$ cat config.mk
export PLATFORM = asap7
export DESIGN_NAME = io_button
export DESIGN_NICKNAME = d
export VERILOG_FILES = /design/src/rtl/io_button_pkg.sv /design/src/rtl/io_button_debounce.sv /design/src/rtl/io_button.sv
export SDC_FILE = /design/constraint.sdc
export NUM_CORES = 1
export LEC_CHECK = 0
export BUFFER_PORTS_ARGS = -buffer_cell BUFx2_ASAP7_75t_R
export CAP_MARGIN = 40
export CORE_UTILIZATION = 57
export CORNER = TC
export DETAILED_ROUTE_END_ITERATION = 8
export GPL_ROUTABILITY_DRIVEN = 1
export PLACE_DENSITY = 0.87
export RECOVER_POWER = 25
export SETUP_SLACK_MARGIN = 5.0
export SYNTH_ARGS = -nofsm -noshare
export SYNTH_HDL_FRONTEND = slang
export SYNTH_SLANG_ARGS = --single-unit
$ cat constraint.sdc
# times in ps, capacitances in fF
create_clock -name clk -period 670 [get_ports clk]
set_clock_uncertainty 10 [all_clocks]
set_input_delay 67 -clock clk [delete_from_list [all_inputs] [get_ports clk]]
set_output_delay 67 -clock clk [all_outputs]
set_load 3 [all_outputs]
$ cat src/rtl/io_button_pkg.sv
// io_button_pkg: shared definitions for the io_button push-button peripheral.
//   Word addresses of the BTN_* registers on the dma_io bus and the bit
//   positions of the non-mask fields inside BTN_CTRL.
package io_button_pkg;

    localparam logic [13:0] IO_BTN_STATE = 14'h3F81;
    localparam logic [13:0] IO_BTN_EDGE  = 14'h3F82;
    localparam logic [13:0] IO_BTN_CTRL  = 14'h3F83;
    localparam logic [13:0] IO_BTN_FALL  = 14'h3F84;

    localparam int unsigned INV_BIT      = 8;
    localparam int unsigned FALL_IRQ_BIT = 9;

endpackage

$ cat src/rtl/io_button_debounce.sv
// btn_debounce: single-bit two-flop synchronizer followed by a stability
// counter. A new level is accepted only after it has been sampled for
// DEB_CYCLES consecutive clocks; any return to the current level restarts
// the count.
// Ports:
//   clk    in  system clock
//   rst    in  asynchronous active-high reset
//   pol    in  polarity-corrected raw pin (asynchronous)
//   stable out debounced level
module btn_debounce
    import io_button_pkg::*;
#(
    parameter int unsigned DEB_CYCLES = 50000,
    parameter int unsigned DEB_W      = 16
) (
    input  logic clk,
    input  logic rst,
    input  logic pol,
    output logic stable
);

    localparam logic [DEB_W-1:0] CNT_MAX = DEB_W'(DEB_CYCLES - 1);

    logic             s1;
    logic             s0;
    logic [DEB_W-1:0] cnt;

    always_ff @(posedge clk or posedge rst) begin
        if (rst) begin
            s1     <= 1'b0;
            s0     <= 1'b0;
            stable <= 1'b0;
            cnt    <= '0;
        end else begin
            s1 <= pol;
            s0 <= s1;
            if (s0 == stable) begin
                cnt <= '0;
            end else if (cnt == CNT_MAX) begin
                stable <= s0;
                cnt    <= '0;
            end else begin
                cnt <= cnt + 1'b1;
            end
        end
    end

endmodule

$ cat src/rtl/io_button.sv
// io_button: memory-mapped push-button input peripheral on the dma_io bus.
//   Debounces NBTN raw pins, exposes the debounced level (BTN_STATE),
//   latches rising edges into W1C flags (BTN_EDGE) and raises a maskable
//   level interrupt. BTN_CTRL holds the irq mask [NBTN-1:0] and the
//   polarity-invert bit (bit 8). Read data is daisy-chained.
// Optional feature: define IO_BTN_FALL_EN to add falling-edge W1C flags
//   (BTN_FALL) and the fall interrupt enable (BTN_CTRL bit 9).
// Ports:
//   clk             in  system clock
//   rst             in  asynchronous active-high reset
//   dma_io_we       in  bus write strobe
//   dma_io_wadr     in  bus write word address [15:2]
//   dma_io_wdata    in  bus write data
//   dma_io_radr     in  bus read word address [15:2]
//   dma_io_rdata_in in  read data from upstream slave
//   dma_io_rdata    out read data to downstream slave
//   btn_raw         in  asynchronous button pins
//   btn_irq         out level interrupt
module io_button
    import io_button_pkg::*;
#(
    parameter int unsigned NBTN       = 2,
    parameter int unsigned DEB_CYCLES = 50000,
    parameter int unsigned DEB_W      = 16,
    parameter logic        INV_RST    = 1'b1
) (
    input  logic            clk,
    input  logic            rst,
    input  logic            dma_io_we,
    input  logic [15:2]     dma_io_wadr,
    input  logic [15:0]     dma_io_wdata,
    input  logic [15:2]     dma_io_radr,
    input  logic [15:0]     dma_io_rdata_in,
    output logic [15:0]     dma_io_rdata,
    input  logic [NBTN-1:0] btn_raw,
    output logic            btn_irq
);

    logic            inv;
    logic [NBTN-1:0] irq_mask;
    logic [NBTN-1:0] pol;
    logic [NBTN-1:0] stable;
    logic [NBTN-1:0] stable_d;
    logic [NBTN-1:0] rise;
    logic [NBTN-1:0] edge_flag;
    logic [NBTN-1:0] w1c_edge;
    logic            wr_edge;
    logic            wr_ctrl;
    logic            unused_wdata;

    assign unused_wdata = ^dma_io_wdata;

    assign pol = btn_raw ^ {NBTN{inv}};

    for (genvar i = 0; i < NBTN; i++) begin : g_deb
        btn_debounce #(
            .DEB_CYCLES(DEB_CYCLES),
            .DEB_W     (DEB_W)
        ) u_deb (
            .clk   (clk),
            .rst   (rst),
            .pol   (pol[i]),
            .stable(stable[i])
        );
    end

    assign wr_edge  = dma_io_we && (dma_io_wadr == IO_BTN_EDGE);
    assign wr_ctrl  = dma_io_we && (dma_io_wadr == IO_BTN_CTRL);
    assign w1c_edge = wr_edge ? dma_io_wdata[NBTN-1:0] : '0;
    assign rise     = stable & ~stable_d;

    // A rise in the same cycle as a W1C clear keeps the flag set.
    always_ff @(posedge clk or posedge rst) begin
        if (rst) begin
            stable_d  <= '0;
            edge_flag <= '0;
            irq_mask  <= '0;
            inv       <= INV_RST;
        end else begin
            stable_d  <= stable;
            edge_flag <= rise | (edge_flag & ~w1c_edge);
            if (wr_ctrl) begin
                irq_mask <= dma_io_wdata[NBTN-1:0];
                inv      <= dma_io_wdata[INV_BIT];
            end
        end
    end

`ifdef IO_BTN_FALL_EN
    logic [NBTN-1:0] fall;
    logic [NBTN-1:0] fall_flag;
    logic [NBTN-1:0] w1c_fall;
    logic            fall_irq_en;
    logic            wr_fall;

    assign wr_fall  = dma_io_we && (dma_io_wadr == IO_BTN_FALL);
    assign w1c_fall = wr_fall ? dma_io_wdata[NBTN-1:0] : '0;
    assign fall     = ~stable & stable_d;

    always_ff @(posedge clk or posedge rst) begin
        if (rst) begin
            fall_flag   <= '0;
            fall_irq_en <= 1'b0;
        end else begin
            fall_flag <= fall | (fall_flag & ~w1c_fall);
            if (wr_ctrl) begin
                fall_irq_en <= dma_io_wdata[FALL_IRQ_BIT];
            end
        end
    end

    always_comb begin
        btn_irq = (|(edge_flag & irq_mask)) |
                  (fall_irq_en & (|(fall_flag & irq_mask)));
    end
`else
    always_comb begin
        btn_irq = |(edge_flag & irq_mask);
    end
`endif

    always_comb begin
        dma_io_rdata = dma_io_rdata_in;
        case (dma_io_radr)
            IO_BTN_STATE: begin
                dma_io_rdata           = '0;
                dma_io_rdata[NBTN-1:0] = stable;
            end
            IO_BTN_EDGE: begin
                dma_io_rdata           = '0;
                dma_io_rdata[NBTN-1:0] = edge_flag;
            end
            IO_BTN_CTRL: begin
                dma_io_rdata           = '0;
                dma_io_rdata[NBTN-1:0] = irq_mask;
                dma_io_rdata[INV_BIT]  = inv;
`ifdef IO_BTN_FALL_EN
                dma_io_rdata[FALL_IRQ_BIT] = fall_irq_en;
`endif
            end
`ifdef IO_BTN_FALL_EN
            IO_BTN_FALL: begin
                dma_io_rdata           = '0;
                dma_io_rdata[NBTN-1:0] = fall_flag;
            end
`endif
            default: ;
        endcase
    end

endmodule
==> impl_metrics.toml, run 1 <==
[run_status]
run_status = "complete, no violations"

[grt]
grt_pass1_wl_um = 1120
gr-total-overflow = 0
vias_in_the_first_global_route = 2630
grt_start_max_net_pins = 46
groute.usage.overall_pct = 8.51

[routing]
detail_route.iter0.violations = 67
detail-route-antenna-nets = 0
wl_per_cell_um = 1.59
dr.pass1.iters = 4
vias_per_cell = 6.34
finalWirelength_um = 666
drcViolationCount = 0
vias = 2664

[critical_path]
path_class = "primary input to primary output"
maximum_fanout_along_the_worst_path = 16
critPathCaptureType = "primary output"
crit_path_launch_type = "primary input"
worst_ep_required_time_ps = 593
critical_path_arrival_ps = 256

[clock_tree]
clk_buf_depth = 2
cts.sinks = 45
numCtsBuffers = 5
cts.reportedPaths.clkPinSlew_ps = 40
tritoncts = "built"
clock-root-buffer = "BUFx2"
post_cts_resized = 0
ctsHoldBuffers = 0
htreeDepth = 2
cts_setup_buffers = 0
clock_latency_ps = 55

[sta]
fin_crit_ps = 333
hold-worst-slack_ps = 21.7
totalNegativeSetupSlack_ps = 0
tightest_slew_ps = 206
grt_setup_unrepaired = "no"
achievable-frequency_mhz = 3000
setup-violations-final = 0
report.final.slew_viol_count = 0
relSlewSlack_pct = 35.8
layout_worst_path_cycle_share_pct = 49.7
final_hold_violating_endpoints = 0

[pwr]
cellLeakagePower_nw = 30.0
peakVddDrop_mv = 0.869
power-per-cell-area_nw_per_um2 = 2590

[floorplan]
die_y_um = 9.99
start_util_pct = 58.6
core_um2 = 62.2
floorplan.io_pins = 82
row_count = 29
design.die.area_um2 = 99.9
chipWidth_um = 9.99

[synthesis]
synth_cells = 251
post_synth_instance_area_um2 = 36.4
synth-warning-count = 1
syn-mean-instance-area_um2 = 0.145
number_of_distinct_library_cells_after_synthesis = 29
postSynthRegisterBits = 45
asyncSetResetFlopFracSynth_pct = 100
yosysSeqAreaShare_pct = 46.8
synth_ff_type = "DFFASRHQNx1"

[finish]
final_layout_size_suffix_gt1_share_pct = 34.3
nNetsFinal = 426
ant_diodes = 0
layout.cells.non_filler = 420
syn_to_final_growth_pct = 23.9

[run]
drv.max_cap_violation_count = 0

[placed_design]
detailedPlacementHpwl_um = 526
port-buffer-count = 68
dpl.cell_count = 412
place_congestion = 0.551

[min_path]
hp-class = "primary input to flip-flop"
## cell type report
class	instances	area, um2
Inverter	31	1.36
Tie cell	45	1.97
Sequential cell	45	17.1
Tap cell	58	1.69
Timing Repair Buffer	69	5.03
Clock buffer	8	0.846
Multi-Input combinational cell	164	17.2
Fill cell	337	17.0
## layout by cell type, fill, tap and decap left out
cell         netlist  final
BUFx2              9     75
AO31x2             1      1
NAND2x1           14     14
AOI21x1            6      6
AND2x2            22     22
BUFx10             0      2
AO21x1             3      3
OAI21x1            9      9
AND5x1             3      3
INVx1             31     31
OR4x2              1      1
OR5x1              4      4
OR4x1             12     12
TIEHIx1            1     45
AND3x1            18     18
NOR2x1             6      6
DFFASRHQNx1       45     45
XOR2x2             8      8
AOI22x1            2      2
OR2x4              1      1
NOR3x1             2      2
OA21x2             6      6
XNOR2x2            3      3
OA211x2            2      2
OAI22x1            3      3
OR2x2              3      3
OR3x1             15     15
NAND3x1            2      2
AND4x1            18     18
## state kept, by name (all words and copies together), names as in the netlist
register	flops
g_deb.u_deb.stable	2
g_deb.u_deb.cnt	32
edge_flag	2
g_deb.u_deb.s0	2
stable_d	2
g_deb.u_deb.s1	2
inv	1
irq_mask	2
## cell families after synthesis
logic type                share of synthesized area [%]
and+or+nand+nor                                    31.8
DFF                                                46.8
buffers and inverters                              5.92
AOI/OAI and AO/OA                                  10.5
xor gates and xnor gates                           4.84
other                                             0.120
## through the flow
stage	area [um2]	utilization, %	worst slack [ps]	power, mW
after floorplan	38.3	-	371	0.0645
after global placement	44.3	71.2	338	0.0723
after detailed placement	44.3	71.2	336	0.0725
after CTS	45.1	72.6	336	0.117
after global routing	45.1	72.6	329	0.120
final	45.1	72.6	337	0.117
## layer usage
metal / track usage [%] / routed length, um / vias to the layer above
M7: 0 / 0 / -
M6: 0 / 0 / 0
M5: 4.54 / 50 / 0
M4: 2.22 / 50 / 51
M3: 18.0 / 348 / 149
M2: 16.7 / 217 / 1419
M1: - / - / 1045
## report_power, final
group	leakage (nW)	internal [mW]	switching (mW)
combinational	22.1	0.00975	0.00977
clock	1.02	0.0215	0.0248
sequential	6.90	0.0496	0.00149
total	30.0	0.0808	0.0361
## final timing paths
check                      depth (start not counted)  slack, ps                  start                     end
hold / removal                                     2         22             btn_raw[0]       g_deb[0].u_deb.s1
max in group asynchronous                          3        504                    rst                     inv
setup reg to reg                                   4        352  g_deb[0].u_deb.cnt[0]  g_deb[0].u_deb.cnt[14]
min in group asynchronous                          3         52                    rst   g_deb[0].u_deb.cnt[9]
hold reg to reg                                    1         33      g_deb[1].u_deb.s1       g_deb[1].u_deb.s0
setup / recovery                                   6        337        dma_io_radr[10]         dma_io_rdata[5]
## synth_stat cells (all sizes together), types with 2 or more instances
master / n / share of area, %
DFFASRHQN: 45 / 47
INV: 31 / 3.7
AND2: 22 / 5.3
AND3: 18 / 4.3
AND4: 18 / 5.0
OR3: 15 / 3.6
NAND2: 14 / 3.4
OR4: 13 / 3.7
BUF: 10 / 2.2
OAI21: 9 / 2.9
XOR2: 8 / 3.5
AOI21: 6 / 1.9
NOR2: 6 / 1.4
OA21: 6 / 1.7
OR2: 4 / 1.0
OR5: 4 / 1.3
AND5: 3 / 0.96
AO21: 3 / 0.72
OAI22: 3 / 1.2
XNOR2: 3 / 1.3
AOI22: 2 / 0.80
NAND3: 2 / 0.88
NOR3: 2 / 0.88
OA211: 2 / 0.64
## worst max-delay path: stages
cell	delay [ps]
BUFx2	14
AND4x1	30
AND4x1	40
NAND3x1	43
AND2x2	37
BUFx2	24
(Power assumes the default switching activity.)
==> inputs of run 2 (changes only) <==
--- a/config.mk
+++ b/config.mk
@@ -7,11 +7,11 @@
 export LEC_CHECK = 0
 export BUFFER_PORTS_ARGS = -buffer_cell BUFx2_ASAP7_75t_R
 export CAP_MARGIN = 40
-export CORE_UTILIZATION = 57
+export CORE_UTILIZATION = 53
 export CORNER = TC
 export DETAILED_ROUTE_END_ITERATION = 8
 export GPL_ROUTABILITY_DRIVEN = 1
-export PLACE_DENSITY = 0.87
+export PLACE_DENSITY = 0.82
 export RECOVER_POWER = 25
 export SETUP_SLACK_MARGIN = 5.0
 export SYNTH_ARGS = -nofsm -noshare
==> constraint.sdc (replaced) <==
# times in ps, capacitances in fF
create_clock -name clk -period 320 [get_ports clk]
set_clock_uncertainty 10 [all_clocks]
set_input_delay 32 -clock clk [delete_from_list [all_inputs] [get_ports clk]]
set_output_delay 32 -clock clk [all_outputs]
set_load 3 [all_outputs]
==> run 2 against run 1 <==
Worst setup slack worse by 310 ps. Core utilization down 3.6 points. Critical path depth down 2. First-iteration DRC count up 78%. Power up 93%. Design area up 2.4%. Via count up 2.0%. Register-to-register slack worse by 330 ps. Wire length up 2.0%. Clock power up 64%. Flip-flop and latch count unchanged. Sequential power up 110%. Critical endpoint is now g_deb[1].u_deb.stable. Largest cell class unchanged. Largest power group unchanged. Highest routed layer unchanged.
==> impl_metrics.toml, run 2 (synthesis gave the netlist of run 1 again) <==
[run_status]
run_status = "complete, no violations"

[routing]
wl_m2_um = 273
dr.pass1.iters = 3
detail_route.iter0.violations = 119
detail-route-antenna-nets = 0
vias_per_cell = 6.21
drcViolationCount = 0
finalWirelength_um = 679
wl_m4_um = 69
wl_per_cell_um = 1.55
routed-wl-m3_um = 317
vias = 2718

[sta]
fin_crit_ps = 295
achievable-frequency_mhz = 3390
totalNegativeSetupSlack_ps = 0
final_hold_violating_endpoints = 0
relSlewSlack_pct = 51.9
setup-violations-final = 0
tightest_slew_ps = 154
layout_worst_path_cycle_share_pct = 92.1
grt_setup_unrepaired = "no"
report.final.slew_viol_count = 0

[grt]
vias_in_the_first_global_route = 2538
grt_pass1_wl_um = 1130
gr-total-overflow = 0
grt_start_max_net_pins = 37
groute.usage.overall_pct = 7.93

[pwr]
switchingPower_uw = 76.6
report.power.total_uw = 226
proportion_of_power_drawn_by_combinational_gates_pct = 19.3
p_int_uw = 149
cellLeakagePower_nw = 31.5
peakVddDrop_mv = 1.65
p_seq_share_pct = 47.1
power.switching_fraction_pct = 33.9
clock_power_share_pct = 33.6
power-per-cell-area_nw_per_um2 = 4890

[critical_path]
path_class = "flip-flop to flip-flop"
worst_ep_required_time_ps = 345
timing.reg2reg.setup_slack_ps = 25
crit_path_launch_type = "flip-flop"
maximum_fanout_along_the_worst_path = 8
critPathCaptureType = "flip-flop"
critical_path_arrival_ps = 320

[placed_design]
port-buffer-count = 68
place_congestion = 0.502
detailedPlacementHpwl_um = 540

[finish]
largest_register_ff_count = 32
num-fill-cells = 353
mostFrequentLayoutCell = "BUFx2"
nNetsFinal = 442
layout.cells.most_common_list = "BUFx2 (85), DFFASRHQNx1 (45), TIEHIx1 (45)"
final_layout_size_suffix_gt1_share_pct = 37.0
syn_to_final_growth_pct = 26.8
registers.top_by_ff_count = "g_deb.u_deb.cnt"
ant_diodes = 0

[clock_tree]
tritoncts = "built"
clock_latency_ps = 56
clock-root-buffer = "BUFx2"
clk_buf_depth = 2
htreeDepth = 2
cts_setup_buffers = 0
numCtsBuffers = 5
cts.reportedPaths.clkPinSlew_ps = 41
post_cts_resized = 0
cts.sinks = 45

[floorplan]
floorplan.io_pins = 82
core_um2 = 66.9
die_y_um = 10.3
design.die.area_um2 = 106
start_util_pct = 54.4
chipWidth_um = 10.3
row_count = 30

[min_path]
hp-class = "primary input to flip-flop"

[run]
drv.max_cap_violation_count = 0
[run 2: final cells by class]
cell class	instances	area, um2	share of cell area (%)
clock buffers	7	0.510	1.10
clock inverters	1	0.0875	0.189
inverters	31	1.36	2.94
multi-input cells	164	17.2	37.2
flip-flops and latches	45	17.1	36.9
well taps	60	1.75	3.79
tie cells	45	1.97	4.26
repair buffers	85	6.30	13.6
[run 2: path summary, 6_finish.rpt]
| path | endpoint | cells after the start | from |
|---|---|---|---|
| min in group asynchronous | g_deb[0].u_deb.cnt[5] | 5 | rst |
| setup reg to reg | g_deb[1].u_deb.stable | 4 | g_deb[1].u_deb.cnt[1] |
| max in group asynchronous | g_deb[0].u_deb.cnt[3] | 6 | rst |
| setup / recovery | g_deb[1].u_deb.stable | 4 | g_deb[1].u_deb.cnt[1] |
| hold / removal | inv | 3 | dma_io_wadr[2] |
| hold reg to reg | g_deb[1].u_deb.s0 | 1 | g_deb[1].u_deb.s1 |
[run 2: timing repair]
item	4_1_cts	5_1_grt
setup endpoints to repair	0	0
hold buffers	7	2
endpoints found under the hold margin	12	2
[run 2: worst max-delay path, cell delays in order, from the launching register on]
cell         delay (ps)
DFFASRHQNx1          84
OR4x1                48
OR4x1                40
OR5x1                73
AOI21x1              19
[run 2: power groups by stage]
stage | Sequential, mW | Clock (mW) | Combinational (mW)
after floorplan | 0.110 | 0 | 0.0245
after global placement | 0.110 | 0 | 0.0413
after detailed placement | 0.111 | 0 | 0.0418
after CTS | 0.107 | 0.0761 | 0.0433
after global routing | 0.107 | 0.0802 | 0.0459
final | 0.107 | 0.0759 | 0.0436
[run 2: metrics by stage]
step / area [um2] / setup slack (ps) / instances / utilization, % / hold slack (ps)
3_3_place_gp: 45.0 / 32.8 / 421 / 67.2 / 32.3
4_1_cts: 46.1 / 26.5 / 436 / 68.8 / 0.846
3_5_place_dp: 45.0 / 31.0 / 421 / 67.2 / 33.0
6_report: 46.2 / 25.2 / 438 / 69.0 / 2.12
2_1_floorplan: 38.3 / 31.4 / 295 / - / 35.3
5_1_grt: 46.2 / 18.7 / 438 / 69.0 / 0.550
[run 2: metal layers]
metal  track usage (%)  up-vias  share of wire (%)
M1                   -     1077                  -
M2                19.8     1464                 40
M3                14.6      159                 47
M4                2.32       18                 10
M5                2.30        0                2.5
M6                   0        0                  0
M7                   0        -                  0
==> inputs of run 3 (changes only) <==
--- a/config.mk
+++ b/config.mk
@@ -12,7 +12,6 @@
 export DETAILED_ROUTE_END_ITERATION = 8
 export GPL_ROUTABILITY_DRIVEN = 1
 export PLACE_DENSITY = 0.82
-export RECOVER_POWER = 25
 export SETUP_SLACK_MARGIN = 5.0
 export SYNTH_ARGS = -nofsm -noshare
 export SYNTH_HDL_FRONTEND = slang
==> run 3 against run 2 <==
Largest cell class unchanged. Combinational power barely moved. Wire length fell by 0.15%. Non-clock buffer count did not move. Maximum frequency barely moved. Power barely moved. Sequential power barely moved. Design area barely moved.
==> impl_metrics.toml, run 3 (synthesis gave the netlist of run 1 again) <==
[finish]
mostFrequentLayoutCell = "BUFx2"
nNetsFinal = 442
ant_diodes = 0
registers.top_by_ff_count = "g_deb.u_deb.cnt"
final_layout_size_suffix_gt1_share_pct = 37.3
multi_input_area_um2 = 17.2
layout.cells.most_common_list = "BUFx2 (84), DFFASRHQNx1 (45), TIEHIx1 (45)"
layout.core_utilization_pct = 69.1
area.sequential_um2 = 17.1
largest_register_ff_count = 32
num-fill-cells = 351
syn_to_final_growth_pct = 26.9

[critical_path]
max_stage_delay_ps = 84
path_class = "flip-flop to flip-flop"
crit_path_launch_type = "flip-flop"
crit_slowest_cell = "DFFASRHQNx1"
critical_path_arrival_ps = 320
worstReg2RegStart = "g_deb[1].u_deb.cnt[1]"
worst_ep_required_time_ps = 345
critical-path-top-cell-by-count = "OR4x1"
critPathLaunch = "g_deb[1].u_deb.cnt[1]"
cp.buffers_inverters = 0
maximum_fanout_along_the_worst_path = 8
worst_path_top_cell_family_by_delay = "simple AND/OR/NAND/NOR gates"
worstPathCellList = "OR4x1 -> OR4x1 -> OR5x1 -> AOI21x1"
critPathCaptureType = "flip-flop"

[sta]
layout_worst_path_cycle_share_pct = 92.1
tightest_slew_ps = 112
achievable-frequency_mhz = 3390
final_hold_violating_endpoints = 0
relSlewSlack_pct = 65.2
totalNegativeSetupSlack_ps = 0
grt_setup_unrepaired = "no"
report.final.slew_viol_count = 0
setup-violations-final = 0
fin_crit_ps = 295

[clock_tree]
numCtsBuffers = 5
cts.reportedPaths.clkPinSlew_ps = 41
ctsHoldBuffers = 7
htreeDepth = 2
cts_setup_buffers = 0
post_cts_resized = 0
tritoncts = "built"
cts.sinks = 45
clock_latency_ps = 56
clock-root-buffer = "BUFx2"
clk_buf_depth = 2

[grt]
grt_pass1_wl_um = 1130
grt_start_max_net_pins = 37
gr-total-overflow = 0
vias_in_the_first_global_route = 2538
groute.usage.overall_pct = 7.93

[run_status]
run_status = "complete, no violations"

[routing]
vias = 2718
vias_per_cell = 6.21
drcViolationCount = 0
finalWirelength_um = 678
detail-route-antenna-nets = 0
wl_per_cell_um = 1.55
detail_route.iter0.violations = 124
dr.pass1.iters = 3

[floorplan]
floorplan.io_pins = 82
chipWidth_um = 10.3
design.die.area_um2 = 106
core_um2 = 66.9
die_y_um = 10.3
start_util_pct = 54.4
row_count = 30

[pwr]
power-per-cell-area_nw_per_um2 = 4890
peakVddDrop_mv = 1.65
cellLeakagePower_nw = 31.6

[min_path]
hp-class = "primary input to flip-flop"
holdCritStartpoint = "dma_io_wadr[2]"

[placed_design]
detailedPlacementHpwl_um = 540
place_congestion = 0.502
port-buffer-count = 68

[run]
drv.max_cap_violation_count = 0
[run 3: worst reg2reg max path: stages (launching register included)]
cell	delay, ps
DFFASRHQNx1	84
OR4x1	48
OR4x1	40
OR5x1	73
AOI21x1	20
[run 3: area by class of cell]
type                       instances  share of cell area (%)
inverter                          31                    2.97
clock buffer                       7                    1.10
sequential                        45                    36.9
multi-input combinational        164                    37.1
clock inverter                     1                   0.189
timing repair buffer              85                    13.7
tie                               45                    4.26
tap                               60                    3.79
[run 3: final timing paths]
path | end | slack, ps | depth (start not counted)
max | g_deb[1].u_deb.stable | 25 | 4
min | inv | 2 | 3
max reg2reg | g_deb[1].u_deb.stable | 25 | 4
min reg2reg | g_deb[1].u_deb.s0 | 32 | 1
max in group asynchronous | g_deb[0].u_deb.cnt[3] | 207 | 6
min in group asynchronous | g_deb[0].u_deb.cnt[5] | 11 | 5
[run 3: metrics by stage]
| stage | hold WS, ps | setup slack [ps] | cell area, um2 | power [mW] | instances |
|---|---|---|---|---|---|
| floorplan | 35.3 | 31.4 | 38.3 | 0.135 | 295 |
| global placement | 32.3 | 32.8 | 45.0 | 0.152 | 421 |
| detailed placement | 33.0 | 31.0 | 45.0 | 0.152 | 421 |
| CTS | 0.846 | 26.5 | 46.1 | 0.226 | 436 |
| global route | 0.550 | 18.7 | 46.2 | 0.233 | 438 |
| finish | 2.12 | 25.2 | 46.2 | 0.226 | 438 |
[run 3: routing by layer]
layer	wire length [um]	track usage [%]	up-vias
M1	-	-	1077
M2	274	19.8	1467
M3	317	14.6	156
M4	69	2.32	18
M5	17	2.30	0
M6	0	0	0
M7	0	0	-
[run 3: power by group]
group          leakage (nW)  switching [mW]  internal [mW]  total, mW
logic                  24.1          0.0215         0.0222     0.0437
clock network         0.580          0.0523         0.0236     0.0759
registers              6.90         0.00283          0.104      0.107
total                  31.6          0.0766          0.150      0.226
